This run uses the ASAP7 PDK with modified .lib files. The gates' delay, capacitance and power values were changed, so the results differ from those of the original ASAP7. The other PDK files (.lef, .gds, wire RC) are unchanged.

===== src/rtl/timer_counter_pg.sv =====
// timer_counter_pg
//   Parametrised free-running / compare timer with up/down direction, a
//   power-of-two prescaler, debug halt, 32-bit word access for the counter
//   and compare registers, and a sticky compare-match interrupt with
//   optional auto-reload on the terminal count.
//
// Parameters
//   CNT_W  counter/compare width, multiple of 32 in 32..128
//   PRE_W  prescaler width; divide ratio is 2^min(div_val, PRE_W)
//
// Ports
//   clk, rst            clock, synchronous active-high reset
//   wdata               32-bit write data for any selected word
//   cnt_wr_sel          per-word write select for the counter
//   cmp_wr_sel          per-word write select for the compare register
//   count_clr           clears counter and prescaler
//   cnt_en, halt        counting enable, debug freeze
//   mode_down           0 = up, 1 = down
//   auto_rld            reload on terminal count (cmp when up, 0 when down)
//   div_en, div_val     prescaler enable and exponent
//   int_en, int_clr     interrupt enable, sticky status clear
//   cnt, cmp            register values
//   int_st, int_out     sticky match status, gated interrupt
//   tick                combinational count-step strobe
module timer_counter_pg #(
    parameter int CNT_W = 64,
    parameter int PRE_W = 8
) (
    input  logic                  clk,
    input  logic                  rst,
    input  logic [31:0]           wdata,
    input  logic [CNT_W/32-1:0]   cnt_wr_sel,
    input  logic [CNT_W/32-1:0]   cmp_wr_sel,
    input  logic                  count_clr,
    input  logic                  cnt_en,
    input  logic                  halt,
    input  logic                  mode_down,
    input  logic                  auto_rld,
    input  logic                  div_en,
    input  logic [3:0]            div_val,
    input  logic                  int_en,
    input  logic                  int_clr,
    output logic [CNT_W-1:0]      cnt,
    output logic [CNT_W-1:0]      cmp,
    output logic                  int_st,
    output logic                  int_out,
    output logic                  tick
);

    localparam int NW = CNT_W / 32;
    localparam logic [CNT_W-1:0] CNT_ONE = {{(CNT_W-1){1'b0}}, 1'b1};
    localparam logic [PRE_W:0]   PRE_ONE = {{PRE_W{1'b0}}, 1'b1};
    localparam logic [PRE_W-1:0] PRE_INC = {{(PRE_W-1){1'b0}}, 1'b1};

    logic [CNT_W-1:0] cnt_reg, cnt_next;
    logic [CNT_W-1:0] cmp_reg, cmp_next;
    logic [CNT_W-1:0] cnt_wr_val, cmp_wr_val, cnt_step;
    logic [PRE_W-1:0] pre_reg, pre_next, pre_term;
    logic [PRE_W:0]   pre_term_wide;
    logic [31:0]      div_eff;
    logic             int_st_reg, int_st_next;
    logic             run, match;

    assign run   = cnt_en & ~halt;
    assign match = (cnt_reg == cmp_reg);

    // Exponents beyond the prescaler width saturate to the full range.
    assign div_eff = ({28'd0, div_val} > 32'(PRE_W)) ? 32'(PRE_W) : {28'd0, div_val};

    // Terminal prescaler value 2^div_eff - 1, computed one bit wider so the
    // saturated case yields all-ones in the low PRE_W bits.
    assign pre_term_wide = (PRE_ONE << div_eff) - PRE_ONE;
    assign pre_term      = pre_term_wide[PRE_W-1:0];

    assign tick = run & (~div_en | (pre_reg == pre_term));

    // Word-merge of write data: unselected words keep their current value.
    genvar gi;
    generate
        for (gi = 0; gi < NW; gi++) begin : g_word
            assign cnt_wr_val[32*gi +: 32] = cnt_wr_sel[gi] ? wdata : cnt_reg[32*gi +: 32];
            assign cmp_wr_val[32*gi +: 32] = cmp_wr_sel[gi] ? wdata : cmp_reg[32*gi +: 32];
        end
    endgenerate

    // One count step, including the auto-reload terminal cases.
    always_comb begin
        cnt_step = cnt_reg;
        if (!mode_down) begin
            if (auto_rld && match) begin
                cnt_step = '0;
            end else begin
                cnt_step = cnt_reg + CNT_ONE;
            end
        end else begin
            if (auto_rld && (cnt_reg == '0)) begin
                cnt_step = cmp_reg;
            end else begin
                cnt_step = cnt_reg - CNT_ONE;
            end
        end
    end

    always_comb begin
        // Counter: clear beats write, write beats (and discards) a step.
        cnt_next = cnt_reg;
        if (count_clr) begin
            cnt_next = '0;
        end else if (|cnt_wr_sel) begin
            cnt_next = cnt_wr_val;
        end else if (tick) begin
            cnt_next = cnt_step;
        end

        cmp_next = cmp_wr_val;

        // Prescaler advances independently of counter writes.
        pre_next = pre_reg;
        if (!cnt_en || !div_en || count_clr) begin
            pre_next = '0;
        end else if (halt) begin
            pre_next = pre_reg;
        end else if (tick) begin
            pre_next = '0;
        end else begin
            pre_next = pre_reg + PRE_INC;
        end

        // Sticky status: a new match wins over a simultaneous clear.
        int_st_next = int_st_reg;
        if (match) begin
            int_st_next = 1'b1;
        end else if (int_clr) begin
            int_st_next = 1'b0;
        end
    end

    always_ff @(posedge clk) begin
        if (rst) begin
            cnt_reg    <= '0;
            cmp_reg    <= '1;
            pre_reg    <= '0;
            int_st_reg <= 1'b0;
        end else begin
            cnt_reg    <= cnt_next;
            cmp_reg    <= cmp_next;
            pre_reg    <= pre_next;
            int_st_reg <= int_st_next;
        end
    end

    assign cnt     = cnt_reg;
    assign cmp     = cmp_reg;
    assign int_st  = int_st_reg;
    assign int_out = int_st_reg & int_en;

endmodule


===== config.mk =====
export PLATFORM = asap7
export DESIGN_NAME = timer_counter_pg
export DESIGN_NICKNAME = d
export VERILOG_FILES = /design/src/rtl/timer_counter_pg.sv
export SDC_FILE = /design/constraint.sdc
export NUM_CORES = 1
export LEC_CHECK = 0
export BC_NLDM_LIB_FILES = /design/modified/asap7sc7p5t_AO_RVT_FF_nldm_211120.lib /design/modified/asap7sc7p5t_INVBUF_RVT_FF_nldm_220122.lib /design/modified/asap7sc7p5t_OA_RVT_FF_nldm_211120.lib /design/modified/asap7sc7p5t_SIMPLE_RVT_FF_nldm_211120.lib /design/modified/asap7sc7p5t_SEQ_RVT_FF_nldm_220123.lib
export BUFFER_PORTS_ARGS = -buffer_cell BUFx2_ASAP7_75t_R
export CAP_MARGIN = 20
export CELL_PAD_IN_SITES_DETAIL_PLACEMENT = 1
export CELL_PAD_IN_SITES_GLOBAL_PLACEMENT = 2
export CORE_UTILIZATION = 37
export CORNER = BC
export DETAILED_ROUTE_END_ITERATION = 12
export GPL_ROUTABILITY_DRIVEN = 0
export PLACE_DENSITY = 0.94
export SLEW_MARGIN = 20
export SYNTH_ARGS = -nofsm -noshare
export SYNTH_HDL_FRONTEND = slang
export SYNTH_SLANG_ARGS = --single-unit

===== constraint.sdc =====
# times in ps, capacitances in fF
create_clock -name clk -period 520 [get_ports clk]
set_clock_uncertainty 20 [all_clocks]
set_input_delay 52 -clock clk [delete_from_list [all_inputs] [get_ports clk]]
set_output_delay 52 -clock clk [all_outputs]
set_load 3 [all_outputs]

===== asap7_excerpts/config.mk =====
# Some lines of asap7/config.mk
# The design's config.mk overrides what is set with ?=.
export DONT_USE_CELLS          = *x1p*_ASAP7* *xp*_ASAP7*
export DONT_USE_CELLS          += SDF* ICG*
export IO_PLACER_H             ?= M4
export IO_PLACER_V             ?= M5
export MIN_ROUTING_LAYER       ?= M2
export MIN_CLK_ROUTING_LAYER   ?= M4
export MAX_ROUTING_LAYER       ?= M7

===== asap7_excerpts/tech.lef =====
# Some lines of asap7/lef/asap7_tech_1x_201209.lef
LAYER M1
  TYPE ROUTING ;
  DIRECTION VERTICAL ;
  PITCH 0.036 ;
  WIDTH 0.018 ;
END M1
LAYER M2
  TYPE ROUTING ;
  DIRECTION HORIZONTAL ;
  WIDTH 0.018 ;
  PITCH 0.045 0.036 ;
END M2
LAYER M3
  TYPE ROUTING ;
  DIRECTION VERTICAL ;
  PITCH 0.036 ;
  WIDTH 0.018 ;
END M3
LAYER M4
  TYPE ROUTING ;
  DIRECTION HORIZONTAL ;
  PITCH 0.048 ;
  WIDTH 0.024 ;
END M4
LAYER M5
  TYPE ROUTING ;
  DIRECTION VERTICAL ;
  PITCH 0.048 ;
  WIDTH 0.024 ;
END M5
LAYER M6
  TYPE ROUTING ;
  DIRECTION HORIZONTAL ;
  PITCH 0.064 ;
  WIDTH 0.032 ;
END M6
LAYER M7
  TYPE ROUTING ;
  DIRECTION VERTICAL ;
  PITCH 0.064 ;
  WIDTH 0.032 ;
  TYPE ROUTING ;
  DIRECTION VERTICAL ;
END M7
# Some lines of asap7/lef/asap7sc7p5t_28_R_1x_220121a.lef
SITE asap7sc7p5t
  CLASS CORE ;
  SIZE 0.054 BY 0.270 ;
END asap7sc7p5t

===== asap7_excerpts/setRC.tcl =====
# Some lines of asap7/setRC.tcl
# Resistance in kohm and capacitance in fF, per um of wire. Final timing uses extracted values instead.
set_layer_rc -layer M2 -resistance 4.62311E-02 -capacitance 1.84542E-01
set_layer_rc -layer M3 -resistance 3.63251E-02 -capacitance 1.53955E-01
set_layer_rc -layer M4 -resistance 2.03083E-02 -capacitance 1.89434E-01
set_layer_rc -layer M5 -resistance 1.93005E-02 -capacitance 1.71593E-01
set_layer_rc -layer M6 -resistance 1.18619E-02 -capacitance 1.76146E-01
set_layer_rc -layer M7 -resistance 1.25311E-02 -capacitance 1.47030E-01
set_wire_rc -signal -resistance 3.23151E-02 -capacitance 1.73323E-01
set_wire_rc -clock -resistance 5.13971E-02 -capacitance 1.44549E-01

===== asap7_excerpts/modified/cells.lib =====
/* Modified .lib (not the original ASAP7 values) */
/* Excerpt of the modified library that the flow read. It holds, for a selection of cell families,
   the type with the most instances after synthesis (run 1). Some cells of the worst setup path
   after layout (run 1) are included. Some of that path's arcs have their delay table, with only the
   index points near the path's slews and loads. Where several tables fit an arc's edges, the
   slowest sets its delay; tables that set no delay on this path are left out. Further tables are
   examples, with their first few index points only. Units and nominal conditions, the same in each
   file, are given once. Other cells, attributes and tables are omitted. */
/* /design/modified/asap7sc7p5t_AO_RVT_FF_nldm_211120.lib (modified) */
library (asap7sc7p5t_AO_RVT_FF_nldm_211120) {
  delay_model : table_lookup;
  capacitive_load_unit (1,ff);
  leakage_power_unit : "1pW";
  time_unit : "1ps";
  voltage_unit : "1V";
  nom_voltage : 0.77;
  lu_table_template (delay_template_7x7_x1) {
    variable_1 : input_net_transition;
    variable_2 : total_output_net_capacitance;
  }
  cell (AO21x1_ASAP7_75t_R) {
    area : 0.08748;
    leakage_power () {
      value : 98.4181;
    }
    pin (Y) {
      direction : output;
      function : "(A1 * A2) + (B)";
      max_capacitance : 46.08;
      timing () {
        related_pin : "A1";
        timing_sense : positive_unate;
        timing_type : combinational;
        cell_rise (delay_template_7x7_x1) {
          index_1 ("5, 10");
          index_2 ("0.72, 1.44");
          values ( \
            "13.5361, 16.0332", \
            "14.4999, 17.0011" \
          );
        }
      }
    }
    pin (A1) {
      direction : input;
      capacitance : 0.719209;
    }
    pin (A2) {
      direction : input;
      capacitance : 0.735641;
    }
    pin (B) {
      direction : input;
      capacitance : 0.735977;
    }
  }
}
/* /design/modified/asap7sc7p5t_INVBUF_RVT_FF_nldm_220122.lib (modified) */
library (asap7sc7p5t_INVBUF_RVT_FF_nldm_211120) {
  lu_table_template (delay_template_7x7_x1) {
    variable_1 : input_net_transition;
    variable_2 : total_output_net_capacitance;
  }
  cell (BUFx2_ASAP7_75t_R) {
    area : 0.0729;
    leakage_power () {
      value : 81.7599;
    }
    pin (Y) {
      direction : output;
      function : "A";
      max_capacitance : 92.16;
      timing () {
        related_pin : "A";
        timing_sense : positive_unate;
        timing_type : combinational;
        cell_rise (delay_template_7x7_x1) {
          index_1 ("5, 10, 20");
          index_2 ("1.44, 2.88, 5.76");
          values ( \
            "10.0097, 11.8137, 15.0126", \
            "11.2125, 13.0119, 16.2127", \
            "13.344, 15.1322, 18.3249" \
          );
        }
      }
    }
    pin (A) {
      direction : input;
      capacitance : 0.652057;
    }
  }
  cell (INVx1_ASAP7_75t_R) {
    area : 0.04374;
    leakage_power () {
      value : 31.6377;
    }
    pin (Y) {
      direction : output;
      function : "!A";
      max_capacitance : 46.08;
      timing () {
        related_pin : "A";
        timing_sense : negative_unate;
        timing_type : combinational;
        cell_rise (delay_template_7x7_x1) {
          index_1 ("5, 10");
          index_2 ("0.72, 1.44, 2.88");
          values ( \
            "3.75808, 5.18704, 7.98518", \
            "4.82754, 6.40386, 9.18939" \
          );
        }
      }
    }
    pin (A) {
      direction : input;
      capacitance : 0.752088;
    }
  }
}
/* /design/modified/asap7sc7p5t_OA_RVT_FF_nldm_211120.lib (modified) */
library (asap7sc7p5t_OA_RVT_FF_nldm_211120) {
  lu_table_template (delay_template_7x7_x1) {
    variable_1 : input_net_transition;
    variable_2 : total_output_net_capacitance;
  }
  cell (OA211x2_ASAP7_75t_R) {
    area : 0.11664;
    leakage_power () {
      value : 114.265;
    }
    pin (Y) {
      direction : output;
      function : "(A1 * B * C) + (A2 * B * C)";
      max_capacitance : 92.16;
      timing () {
        related_pin : "C";
        timing_sense : positive_unate;
        timing_type : combinational;
        when : "(A1 * A2 * B)";
        cell_fall (delay_template_7x7_x1) {
          index_1 ("40, 80, 160");
          index_2 ("1.44, 2.88");
          values ( \
            "51.1503, 54.9815", \
            "66.9475, 71.0239", \
            "89.8807, 94.3652" \
          );
        }
      }
    }
    pin (A1) {
      direction : input;
      capacitance : 0.530343;
    }
    pin (A2) {
      direction : input;
      capacitance : 0.559011;
    }
    pin (B) {
      direction : input;
      capacitance : 0.428277;
    }
    pin (C) {
      direction : input;
      capacitance : 0.438316;
    }
  }
}
/* /design/modified/asap7sc7p5t_SIMPLE_RVT_FF_nldm_211120.lib (modified) */
library (asap7sc7p5t_SIMPLE_RVT_FF_nldm_250407) {
  lu_table_template (delay_template_7x7) {
    variable_1 : input_net_transition;
    variable_2 : total_output_net_capacitance;
  }
  power_lut_template (power_template_7x7) {
    variable_1 : input_transition_time;
    variable_2 : total_output_net_capacitance;
  }
  cell (AND3x1_ASAP7_75t_R) {
    area : 0.08748;
    cell_leakage_power : 87.0511;
    leakage_power () {
      value : 87.0511;
    }
    pin (Y) {
      direction : output;
      function : "(A * B * C)";
      max_capacitance : 46.08;
      timing () {
        related_pin : "A";
        timing_sense : positive_unate;
        timing_type : combinational;
        cell_rise (delay_template_7x7) {
          index_1 ("5, 10, 20");
          index_2 ("0.72, 1.44, 2.88");
          values ( \
            "16.3551, 19.0132, 23.5521", \
            "17.659, 20.3023, 24.8341", \
            "20.2435, 22.9007, 27.4469" \
          );
        }
      }
    }
    pin (A) {
      direction : input;
      capacitance : 0.777453;
    }
    pin (B) {
      direction : input;
      capacitance : 0.728812;
    }
    pin (C) {
      direction : input;
      capacitance : 0.768046;
    }
  }
  cell (NAND2x1_ASAP7_75t_R) {
    area : 0.08748;
    cell_leakage_power : 71.5623;
    leakage_power () {
      value : 71.5623;
    }
    pin (Y) {
      direction : output;
      function : "(!A) + (!B)";
      max_capacitance : 46.08;
      timing () {
        related_pin : "A";
        timing_sense : negative_unate;
        timing_type : combinational;
        cell_rise (delay_template_7x7) {
          index_1 ("5, 10");
          index_2 ("0.72, 1.44");
          values ( \
            "9.07328, 11.4159", \
            "10.991, 13.3476" \
          );
        }
      }
      internal_power () {
        related_pin : "B";
        rise_power (power_template_7x7) {
          index_1 ("5, 10");
          index_2 ("0.72, 1.44, 2.88");
          values ( \
            "0.246042, 0.269004, 0.290013", \
            "0.224405, 0.244327, 0.267498" \
          );
        }
      }
    }
    pin (A) {
      direction : input;
      capacitance : 1.13293;
    }
    pin (B) {
      direction : input;
      capacitance : 1.13458;
    }
  }
  cell (NOR2x1_ASAP7_75t_R) {
    area : 0.08748;
    cell_leakage_power : 30.2761;
    leakage_power () {
      value : 30.2761;
    }
    pin (Y) {
      direction : output;
      function : "(!A * !B)";
      max_capacitance : 46.08;
      timing () {
        related_pin : "A";
        timing_sense : negative_unate;
        timing_type : combinational;
        cell_rise (delay_template_7x7) {
          index_1 ("5, 10");
          index_2 ("0.72, 1.44");
          values ( \
            "8.30596, 10.6185", \
            "9.79789, 12.1842" \
          );
        }
      }
    }
    pin (A) {
      direction : input;
      capacitance : 1.18749;
    }
    pin (B) {
      direction : input;
      capacitance : 1.20357;
    }
  }
  cell (OR3x1_ASAP7_75t_R) {
    area : 0.08748;
    cell_leakage_power : 50.2366;
    leakage_power () {
      value : 50.2366;
    }
    pin (Y) {
      direction : output;
      function : "(A) + (B) + (C)";
      max_capacitance : 46.08;
    }
    pin (A) {
      direction : input;
      capacitance : 0.797508;
    }
    pin (B) {
      direction : input;
      capacitance : 0.748088;
    }
    pin (C) {
      direction : input;
      capacitance : 0.788447;
    }
  }
  cell (OR5x1_ASAP7_75t_R) {
    area : 0.11664;
    pin (Y) {
      direction : output;
      function : "(A) + (B) + (C) + (D) + (E)";
      max_capacitance : 46.08;
      timing () {
        related_pin : "E";
        timing_sense : positive_unate;
        timing_type : combinational;
        cell_fall (delay_template_7x7) {
          index_1 ("10, 20, 40");
          index_2 ("0.72, 1.44, 2.88, 5.76");
          values ( \
            "35.9017, 39.4173, 45.1477, 54.5766", \
            "37.5161, 41.0345, 46.7569, 56.1717", \
            "40.1554, 43.6902, 49.4184, 58.8683" \
          );
        }
      }
    }
    pin (A) {
      direction : input;
      capacitance : 0.692155;
    }
    pin (B) {
      direction : input;
      capacitance : 0.637423;
    }
    pin (C) {
      direction : input;
      capacitance : 0.634978;
    }
    pin (D) {
      direction : input;
      capacitance : 0.635474;
    }
    pin (E) {
      direction : input;
      capacitance : 0.685212;
    }
  }
  cell (XNOR2x2_ASAP7_75t_R) {
    area : 0.16038;
    cell_leakage_power : 196.044;
    leakage_power () {
      value : 196.044;
    }
    pin (Y) {
      direction : output;
      function : "(A * B) + (!A * !B)";
      max_capacitance : 92.16;
      internal_power () {
        related_pin : "B";
        rise_power (power_template_7x7) {
          index_1 ("5, 10, 20");
          index_2 ("1.44, 2.88");
          values ( \
            "2.12689, 2.16046", \
            "2.10657, 2.13813", \
            "2.09426, 2.12644" \
          );
        }
      }
    }
    pin (A) {
      direction : input;
      capacitance : 1.09306;
    }
    pin (B) {
      direction : input;
      capacitance : 1.02448;
    }
  }
  cell (XOR2x2_ASAP7_75t_R) {
    area : 0.16038;
    pin (Y) {
      direction : output;
      function : "(A * !B) + (!A * B)";
      max_capacitance : 92.16;
      timing () {
        related_pin : "A";
        timing_sense : non_unate;
        timing_type : combinational;
        cell_fall (delay_template_7x7) {
          index_1 ("40, 80, 160");
          index_2 ("1.44, 2.88");
          values ( \
            "36.3647, 39.6921", \
            "45.9715, 49.4411", \
            "59.5998, 63.4336" \
          );
        }
      }
    }
    pin (A) {
      direction : input;
      capacitance : 1.00578;
    }
    pin (B) {
      direction : input;
      capacitance : 1.09256;
    }
  }
}
/* /design/modified/asap7sc7p5t_SEQ_RVT_FF_nldm_220123.lib (modified) */
library (asap7sc7p5t_SEQ_RVT_FF_nldm_220123) {
  lu_table_template (delay_template_7x7) {
    variable_1 : input_net_transition;
    variable_2 : total_output_net_capacitance;
  }
  power_lut_template (passive_power_template_7x1) {
    variable_1 : input_transition_time;
  }
  cell (DFFHQNx1_ASAP7_75t_R) {
    area : 0.2916;
    leakage_power () {
      value : 106.996;
    }
    pin (QN) {
      direction : output;
      function : "IQN";
      max_capacitance : 46.08;
      timing () {
        related_pin : "CLK";
        timing_sense : non_unate;
        timing_type : rising_edge;
        cell_rise (delay_template_7x7) {
          index_1 ("10, 20");
          index_2 ("5.76, 11.52");
          values ( \
            "62.2549, 80.9414", \
            "65.2729, 83.9426" \
          );
        }
      }
    }
    pin (CLK) {
      direction : input;
      capacitance : 0.746474;
      internal_power () {
        when : "(!D * !QN)";
        fall_power (passive_power_template_7x1) {
          index_1 ("5, 10");
          values ( \
            "1.1387, 1.12951" \
          );
        }
      }
    }
    pin (D) {
      direction : input;
      capacitance : 0.88853;
    }
    ff (IQN,IQNN) {
      clocked_on : "CLK";
      next_state : "!D";
    }
  }
}

# results with the modified .lib
# Cells and area after synthesis (run 1), for the excerpt's cell types
[synth_cells_by_type]
columns = ["lib_cell", "n", "total_area_um2"]
rows = [
  ["INVx1", 172, 7.523],
  ["NAND2x1", 162, 14.172],
  ["DFFHQNx1", 137, 39.949],
  ["BUFx2", 123, 8.967],
  ["AO21x1", 118, 10.323],
  ["AND3x1", 98, 8.573],
  ["XNOR2x2", 72, 11.547],
  ["XOR2x2", 61, 9.783],
  ["OA211x2", 56, 6.532],
  ["OR3x1", 56, 4.899],
  ["NOR2x1", 19, 1.662],
  ["OR5x1", 16, 1.866],
  ["other types (27)", 367, 40.693],
  ["all cells", 1457, 166.489],
]

# Slew, load and delay along the final worst setup path (run 1)
# With extracted wires. A load is pins plus wire; the timer also models wire resistance, so a delay can differ from the table's value at that load.
[layout_path_start]
path_kind = "register to register"
launch_clock_arrival_ps = 52.9
[layout_path_arcs]
columns = ["lib_cell", "arc", "edge_in_out", "input_wire_delay_ps", "input_transition_ps", "fanout", "load_fF", "cell_delay_ps", "t_out_ps"]
rows = [
  ["DFFHQNx1", "CLK -> QN", "rise -> rise", 0.0, 12.4, 9, 8.54, 71.7, 124.6],
  ["XOR2x2", "A -> Y", "rise -> fall", 0.3, 70.0, 1, 1.06, 42.6, 167.5],
  ["OR4x1", "B -> Y", "fall -> fall", 0.1, 11.6, 1, 0.78, 28.0, 195.6],
  ["OR5x1", "E -> Y", "fall -> fall", 0.1, 11.2, 1, 1.14, 38.1, 233.7],
  ["OR5x1", "E -> Y", "fall -> fall", 0.2, 15.1, 3, 2.98, 46.2, 280.1],
  ["OA31x2", "A3 -> Y", "fall -> fall", 0.3, 26.3, 25, 24.44, 62.6, 343.0],
  ["OA211x2", "C -> Y", "fall -> fall", 7.7, 96.0, 1, 0.83, 69.8, 420.5],
  ["OR3x1", "B -> Y", "fall -> fall", 0.1, 15.7, 1, 0.69, 23.8, 444.3],
  ["OA211x2", "B -> Y", "fall -> fall", 0.1, 11.6, 1, 1.09, 35.3, 479.7],
]
[layout_path_end]
t_arrival_ps = 479.8
required_ps = 548.5
setup_slack_ps = 68.7

# results with the modified .lib
==> key figures, run 1 <==
Routing
  • First DRT Iteration DRCs: around 420
  • Post-route ant nets: 0
  • Total Wirelength: 6.18 mm
  • DRC: 0
  • Vias per inst: 8.80
  • DRT Pass-1 Iters: 4
  • Via count: 15300
  • Wire length per cell: ~3.6 um

Yosys
  • Post-Synthesis Cells: roughly 1500
  • Post-synthesis simple-gate area fraction: 0.302
  • #FFs+latches synth: 137
  • Post-Syn Nets: between 1500 and 2000
  • Main combinational cell family by area after synthesis: simple AND/OR/NAND/NOR gates
  • Post-synthesis area per instance: 0.114 um2
  • Compound-Gate Fraction of Synth Area: 0.229
  • Xor/xnor cell area share of the yosys netlist: 0.128
  • Unique masters post-synth: 39
  • Post-synthesis adder-cell area fraction: 0
  • Seq/Total Area, Yosys: 0.240
  • Synthesized cell area: 166 um2
  • Synth Warn #: 1

Job
  • Max-Cap Viols: 0

STA
  • Final Max Tran Viols: 0
  • Post-Route Setup TNS: 0 ps
  • Slew headroom: 0.388
  • Fmax: 2220 MHz
  • RSZ-0062 raised after global routing: false
  • Hold Slack: 3.19 ps
  • Fin crit period: between 400 and 500 ps
  • Final Cycle Share: 0.868
  • Final Setup Violations: 0
  • Worst Tran Pin Value: 196 ps
  • Final hold viol count: 0

Critical path
  • Worst path cell trace: XOR2x2 -> OR4x1 -> OR5x1 -> OR5x1 -> OA31x2 -> OA211x2 -> OR3x1 -> OA211x2
  • R2R cell count: 8
  • Max stage delay on crit path: 72 ps
  • CP Data Arrival Time: 480 ps
  • Reg2Reg Launch Point: cnt[33]
  • Critical setup path kind: flop to flop
  • Startpoint Class: flop
  • Crit path max fanout: 25
  • CP Capture Type: flop
  • R2r setup slk: 69 ps
  • Worst EP required: 548 ps
  • Critical-path top delay cell: DFFHQNx1
  • Worst R2R End: cnt[61]

Worst hold path
  • Hold Path End: cmp[33]
  • Hold depth: 4
  • Hold Path Origin: wdata[1]
  • Hold Crit Class: input pin to flop

Placed design
  • # port buffers: 180
  • Post-DP HPWL: 4.67 mm
  • Placed cell count: 1701
  • DP Area: approximately 180 um2

Cells and area
  • Nets: 1618
  • Ant. Diodes: 0
  • Fin cells: 1737
  • Ratio of cells with drive above 1 in the final layout: 0.367
  • Most frequent cells in the layout: 184 x BUFx2, 172 x INVx1, 162 x NAND2x1
  • Area Growth Syn to Fin: 11.0%
  • Final Instance Area: roughly 180 um2
  • Most common cell after layout, fill and taps aside: BUFx2

Power
  • Peak VDD IR: around 4500 uV
  • LEAKAGE: 132 nW
  • Power per cell area: between 10000 and 15000 nW/um2
  • Overall power: 0.00188 W

Die
  • Row count: 78
  • Total Die Area: about 540 um2
  • Die Y-Extent: 23.2 um
  • I/O pins: 181
  • Die width: 23.2 um
  • Core footprint: roughly 450 um2
  • Initial Util: 0.373

Clock tree
  • H-tree Lvls: 4
  • Total CTS buffers: 17
  • Clk Latency, worst-skew pair: ~55 ps
  • Worst-path clk slew: 15 ps
  • Clk buf depth: 2
  • Root Driver: BUFx4
  • CTS Sinks: 137
  • CTS tree: done
  • # resized after CTS: 0

Global route
  • Global-route wire length before repair: between 8 and 9 mm
  • GR Overflow Total: 0
  • GRT Overall Usage: 0.134
  • Number of global-route vias before repair: approximately 13000
  • Pin count of the biggest net entering global routing: 66

Outcome
  • Outcome: completed
==> critical path, delay by kind of cell, from the launching register on <==
family | cells | cell delay (ps)
flops | 1 | 72
simple gates | 4 | 136
compound gates | 3 | 168
xor+xnor | 1 | 43
==> per-layer routing <==
metal	vias to the layer above	global-route usage	part of all wire	wire (um)
M1	5292	-	-	-
M2	8466	0.308	0.36	2210
M3	1366	0.267	0.47	2910
M4	153	0.0482	0.14	870
M5	0	0.0283	0.030	188
M6	0	0	0	0
M7	-	0	0	0
==> kinds of logic (layout without fill, tap and decap cells) <==
| kind of cell | after synthesis | in the layout |
|---|---|---|
| and+or+nand+nor | 545 | 545 |
| DFF | 137 | 137 |
| buffers and inverters | 298 | 422 |
| xor gates and xnor gates | 133 | 133 |
| AOI/OAI and AO/OA | 344 | 344 |
==> how the worst max path moves through the flow <==
stage             from  endpoint  cells past startpoint
6_report       cnt[33]   cnt[61]                      8
5_1_grt        cnt[33]   cnt[61]                      8
4_1_cts        cnt[33]   cnt[61]                      8
3_5_place_dp   cnt[33]   cnt[61]                      8
3_3_place_gp   cnt[33]   cnt[61]                      8
2_1_floorplan   cnt[2]   cnt[62]                      8
==> synth_stat cells, drive strengths merged <==
| cell type | instances | area share |
|---|---|---|
| AO221 | 23 | 0.020 |
| BUF | 126 | 0.056 |
| OAI21 | 25 | 0.018 |
| NAND3 | 2 | 0.0019 |
| AO31 | 3 | 0.0042 |
| NOR2 | 19 | 0.010 |
| OA31 | 1 | 0.0013 |
| OA22 | 5 | 0.0044 |
| INV | 172 | 0.045 |
| OR2 | 27 | 0.014 |
| AND2 | 59 | 0.031 |
| AO32 | 41 | 0.029 |
| XOR2 | 61 | 0.059 |
| XNOR2 | 72 | 0.069 |
| AOI22 | 2 | 0.0018 |
| AOI221 | 1 | 0.0012 |
| OAI22 | 6 | 0.0053 |
| OA211 | 56 | 0.039 |
| OR4 | 48 | 0.030 |
| AND3 | 98 | 0.051 |
| AOI21 | 18 | 0.013 |
| AO22 | 4 | 0.0032 |
| AND5 | 16 | 0.011 |
| NOR3 | 2 | 0.0019 |
| DFFHQN | 137 | 0.24 |
| AO222 | 1 | 0.0011 |
| AO21 | 118 | 0.062 |
| AOI211 | 2 | 0.0021 |
| AND4 | 37 | 0.023 |
| NAND2 | 162 | 0.085 |
| AO211 | 1 | 0.0014 |
| OR3 | 58 | 0.031 |
| OA21 | 37 | 0.023 |
| OR5 | 17 | 0.012 |
==> report_power, final <==
group | total [W] | leakage (nW) | internal (W) | switching [W]
clock network | 0.000692 | 5.23 | 0.000443 | 0.000249
registers | 0.000691 | 14.5 | 0.000655 | 0.0000360
logic | 0.000499 | 112 | 0.000287 | 0.000211
total | 0.00188 | 132 | 0.00138 | 0.000496
==> final cells by class <==
type / instances / area (um2)
clock inverters: 12 / 1.79
multi-input cells: 1022 / 110
clock buffers: 20 / 4.68
well taps: 156 / 4.55
fillers: 2918 / 261
flip-flops and latches: 137 / 39.9
inverters: 172 / 7.52
repair buffers: 218 / 16.6
==> per-stage QoR <==
step | utilization | setup slack (ps)
6_report | 0.415 | 68.7
5_1_grt | 0.415 | 60.5
4_1_cts | 0.414 | 79.8
3_5_place_dp | 0.399 | 70.5
3_3_place_gp | 0.399 | 78.1
2_1_floorplan | - | 132
==> what timing repair did <==
action | CTS | global route
hold buffers | 3 | 1
setup buffers | 0 | 0
endpoints found under the hold margin | 3 | 1
No activity file was read; power rests on OpenSTA's default activity.
==> run 2: changes to the inputs <==
==> constraint.sdc (replaced) <==
# times in ps, capacitances in fF
create_clock -name clk -period 520 [get_ports clk]
set_clock_uncertainty 20 [all_clocks]
set_input_delay 78 -clock clk [delete_from_list [all_inputs] [get_ports clk]]
set_output_delay 78 -clock clk [all_outputs]
set_load 3 [all_outputs]
# results with the modified .lib
==> key figures, run 2 (same netlist as run 1, synthesis figures left out) <==
Die
  • Row count: 78
  • Die Y-Extent: 23.2 um
  • Die width: 23.2 um
  • Initial Util: 0.373
  • Total Die Area: 539 um2
  • I/O pins: 181
  • Core footprint: 446 um2

Cells and area
  • Area Growth Syn to Fin: 10.7%
  • Register area: approximately 40 um2
  • Area occupied by multi-input gates: ~110 um2
  • Most frequent cells in the layout: 180 x BUFx2, 172 x INVx1, 162 x NAND2x1
  • Most common cell after layout, fill and taps aside: BUFx2
  • Filler cells: 2895
  • Nets: 1612
  • Ant. Diodes: 0
  • Ratio of cells with drive above 1 in the final layout: 0.364
  • Final Instance Area: around 180 um2

Worst hold path
  • Hold Crit Class: input pin to flop
  • Hold depth: 3
  • Hold Path Origin: wdata[29]
  • Hold Path End: cnt[29]

Routing
  • DRT Pass-1 Iters: 7
  • DRC: 0
  • Vias per inst: 8.82
  • Wire length per cell: ~3.6 um
  • First DRT Iteration DRCs: 450
  • Total Wirelength: 6.17 mm
  • Post-route ant nets: 0
  • Via count: 15300

STA
  • Worst Tran Pin Value: between 150 and 200 ps
  • Final Cycle Share: 0.875
  • Post-Route Setup TNS: 0 ps
  • Fin crit period: 455 ps
  • RSZ-0062 raised after global routing: false
  • Hold Slack: around 25 ps
  • Final Max Tran Viols: 0
  • Fmax: 2200 MHz
  • Final Setup Violations: 0
  • Final hold viol count: 0
  • Slew headroom: 0.409

Placed design
  • Post-DP HPWL: around 4.7 mm
  • DP Area: about 180 um2
  • # port buffers: 180

Critical path
  • Critical setup path kind: flop to flop
  • Worst EP required: 548 ps
  • Reg2Reg Launch Point: cnt[33]
  • Worst path bufs/invs: 1
  • Startpoint Class: flop
  • R2R cell count: 9
  • R2r setup slk: 65 ps
  • CP Data Arrival Time: 482 ps
  • Crit-path leading delay family: compound AO/OA/AOI/OAI gates
  • Critical-path top delay cell: DFFHQNx1
  • Max stage delay on crit path: 73 ps
  • Most used cell, CP: OR5x1
  • Worst path cell trace: XOR2x2 -> OR4x1 -> OR5x1 -> OR5x1 -> OA31x2 -> BUFx3 -> AO32x1 -> OA211x2 -> OA21x2
  • Worst R2R End: cnt[20]
  • CP Capture Type: flop
  • Crit path max fanout: 24

Global route
  • Global-route wire length before repair: ~8.7 mm
  • Pin count of the biggest net entering global routing: 50
  • GR Overflow Total: 0
  • Number of global-route vias before repair: 13600
  • GRT Overall Usage: 0.135

Power
  • Power per cell area: around 10000 nW/um2
  • LEAKAGE: 131 nW
  • Peak VDD IR: 4580 uV

Outcome
  • Outcome: completed

Clock tree
  • Clk buf depth: 2
  • Worst-path clk slew: between 10 and 15 ps
  • Total CTS buffers: 17
  • Clk Latency, worst-skew pair: ~54 ps
  • Post CTS Setup Buffer Count: 0
  • H-tree Lvls: 4
  • # resized after CTS: 0
  • Post-CTS Hold Buffers: 0
  • CTS tree: done
  • CTS Sinks: 137
  • Root Driver: BUFx4

Job
  • Max-Cap Viols: 0
-- run 2: changes by cell type in the layout (fill, tap and decap cells not counted), sizes merged --
cell     previous run  this run
BUF               238       234
CKINVDC             3         2
INV               181       178
-- run 2: per-stage QoR --
stage | instances | utilization | total power (W) | setup WS [ps]
floorplan | 1457 | - | 0.00111 | 132
global placement | 1698 | 0.398 | 0.00120 | 80.6
detailed placement | 1699 | 0.399 | 0.00120 | 75.5
CTS | 1729 | 0.413 | 0.00191 | 79.2
global route | 1729 | 0.413 | 0.00194 | 66.5
finish | 1729 | 0.413 | 0.00191 | 65.1
-- run 2: tightest hold or removal path, stage by stage --
cell and delay (ps):
BUFx2 11, OAI22x1 13, AOI21x1 9
-- run 2: worst max-delay path by stage --
stage                     startpoint  slack (ps)  cells past startpoint      end
after floorplan               cnt[2]         132                      8  cnt[62]
after global placement       cnt[33]          81                      8  cnt[61]
after detailed placement     cnt[33]          76                      8  cnt[61]
after CTS                    cnt[33]          79                      9  cnt[20]
after global routing         cnt[33]          66                      9  cnt[20]
final                        cnt[33]          65                      9  cnt[20]
-- run 2: power breakdown --
group | internal, W | leakage [nW] | total, W | switching [W]
combinational | 0.000286 | 111 | 0.000497 | 0.000211
clock | 0.000488 | 5.44 | 0.000725 | 0.000236
sequential | 0.000655 | 14.5 | 0.000691 | 0.0000359
total | 0.00143 | 131 | 0.00191 | 0.000484
-- run 2: layout make-up --
type                            instances  share of cell area
Tap cell                              156              0.0247
Multi-Input combinational cell       1022               0.596
Clock inverter                          8             0.00649
Clock buffer                           22              0.0286
Timing Repair Buffer                  212              0.0870
Inverter                              172              0.0408
Sequential cell                       137               0.217
-- run 2: routing by layer --
metal / track usage / vias to the layer above / wire length [um]
M4: 0.0578 / 167 / 937
M7: 0 / - / 0
M6: 0 / 0 / 0
M1: - / 5278 / -
M2: 0.301 / 8417 / 2130
M3: 0.269 / 1389 / 2920
M5: 0.0281 / 2 / 183
==> run 3: changes to the inputs <==
Settings changed: BUFFER_PORTS_ARGS -buffer_cell BUFx2_ASAP7_75t_R to not set, CORE_UTILIZATION 37 to 40, DONT_BUFFER_PORTS set to 1, PLACE_DENSITY 0.94 to 0.93.
# results with the modified .lib
==> key figures, run 3 (same netlist as run 1, synthesis figures left out) <==
Placed design
  • # port buffers: 0
  • Placed cell count: 1509
  • Post-DP HPWL: 4.58 mm
  • Pre-CTS WS: 74.1 ps

Cells and area
  • Ant. Diodes: 0
  • Fin cells: 1536
  • Nets: approximately 1400
  • Most frequent cells in the layout: 175 x INVx1, 162 x NAND2x1, 137 x DFFHQNx1
  • Filler cells: roughly 2600
  • Ratio of cells with drive above 1 in the final layout: 0.276
  • Most common cell after layout, fill and taps aside: INVx1
  • Area Growth Syn to Fin: 1.78%

Routing
  • DRT Pass-1 Iters: 4
  • Wire length per cell: between 3 and 4 um
  • First DRT Iteration DRCs: 430
  • Post-route ant nets: 0
  • Routed length on M2: 1.95 mm
  • Highest routed layer: M7
  • WL M4: 971 um
  • Vias per inst: 9.34
  • DRC: 0
  • M3 WL post-DR: between 2 and 3 mm
  • Total Wirelength: 6.00 mm
  • Via count: 14300

Die
  • Initial Util: 0.404
  • I/O pins: 181
  • Die width: 22.4 um
  • Row count: 75
  • Core footprint: just over 400 um2
  • Total Die Area: ~500 um2
  • Die Y-Extent: 22.4 um

STA
  • Fmax: between 2000 and 2500 MHz
  • Fin crit period: between 400 and 500 ps
  • Final Max Tran Viols: 0
  • Final hold viol count: 0
  • RSZ-0062 raised after global routing: false
  • Final Setup Violations: 0
  • Worst Tran Pin Value: 157 ps
  • PnR worst setup slack: approximately 64 ps
  • Post-Route Setup TNS: 0 ps
  • Hold Slack: 10.4 ps
  • Final Cycle Share: 0.876
  • Slew headroom: 0.510

Power
  • Peak VDD IR: around 3600 uV
  • Power per cell area: around 10000 nW/um2
  • Overall power: ~0.0018 W
  • LEAKAGE: 120 nW

Clock tree
  • Post-CTS Hold Buffers: 0
  • CTS Sinks: 137
  • # resized after CTS: 0
  • Post CTS Setup Buffer Count: 0
  • Root Driver: BUFx4
  • Worst-path clk slew: 13 ps
  • Clk buf depth: 2
  • CTS tree: done
  • Total CTS buffers: 17
  • H-tree Lvls: 4
  • Clk Latency, worst-skew pair: 57 ps

Worst hold path
  • Hold depth: 2
  • Hold Path Origin: wdata[7]
  • Hold Crit Class: input pin to flop

Global route
  • GRT Overall Usage: 0.140
  • Global-route wire length before repair: 8.38 mm
  • GR Overflow Total: 0
  • Number of global-route vias before repair: 12600
  • Pin count of the biggest net entering global routing: 68

Critical path
  • CP Capture Type: flop
  • Worst EP required: 548 ps
  • Reg2Reg Launch Point: cnt[0]
  • Startpoint Class: flop
  • Crit path max fanout: 17
  • Worst setup startpoint: cnt[0]
  • R2R cell count: 8
  • CP Data Arrival Time: just under 500 ps
  • Critical setup path kind: flop to flop

Job
  • Max-Cap Viols: 0

Outcome
  • Outcome: completed
-- run 3: where the power goes --
group / total [W] / internal [W] / switching, W
clock network: 0.000629 / 0.000418 / 0.000211
registers: 0.000693 / 0.000656 / 0.0000376
logic: 0.000432 / 0.000249 / 0.000183
total: 0.00175 / 0.00132 / 0.000432
-- run 3: critical path: stages (launching register included) --
cell      delay (ps)
DFFHQNx1          68
OR5x2             62
OR4x2             52
OR3x2             57
OR4x2             61
OR3x1             31
AND4x1            16
OR4x1             28
OA211x2           35
-- run 3: worst paths after layout --
kind,to,slack (ps)
worst max-delay path,cnt[62],64
worst min-delay path,cnt[7],10
worst max register to register,cnt[62],64
worst min register to register,cnt[50],36
-- run 3: stage by stage --
| step | cell area (um2) | util |
|---|---|---|
| 2_1_floorplan | 166 | - |
| 3_3_place_gp | 164 | 0.398 |
| 3_5_place_dp | 164 | 0.399 |
| 4_1_cts | 169 | 0.411 |
| 5_1_grt | 169 | 0.411 |
| 6_report | 169 | 0.411 |
-- run 3: cell type report --
class	count	area (um2)	area share
inverter	172	7.52	0.0444
sequential	137	39.9	0.236
multi-input combinational	1022	110	0.648
timing repair buffer	28	2.92	0.0172
clock inverter	5	0.277	0.00163
clock buffer	22	4.68	0.0276
tap	150	4.37	0.0258
-- run 3: per-layer routing --
layer	track usage	vias to the layer above
M7	0.00212	-
M6	0.00148	4
M5	0.0417	4
M4	0.0747	223
M3	0.275	1255
M2	0.291	7948
M1	-	4907
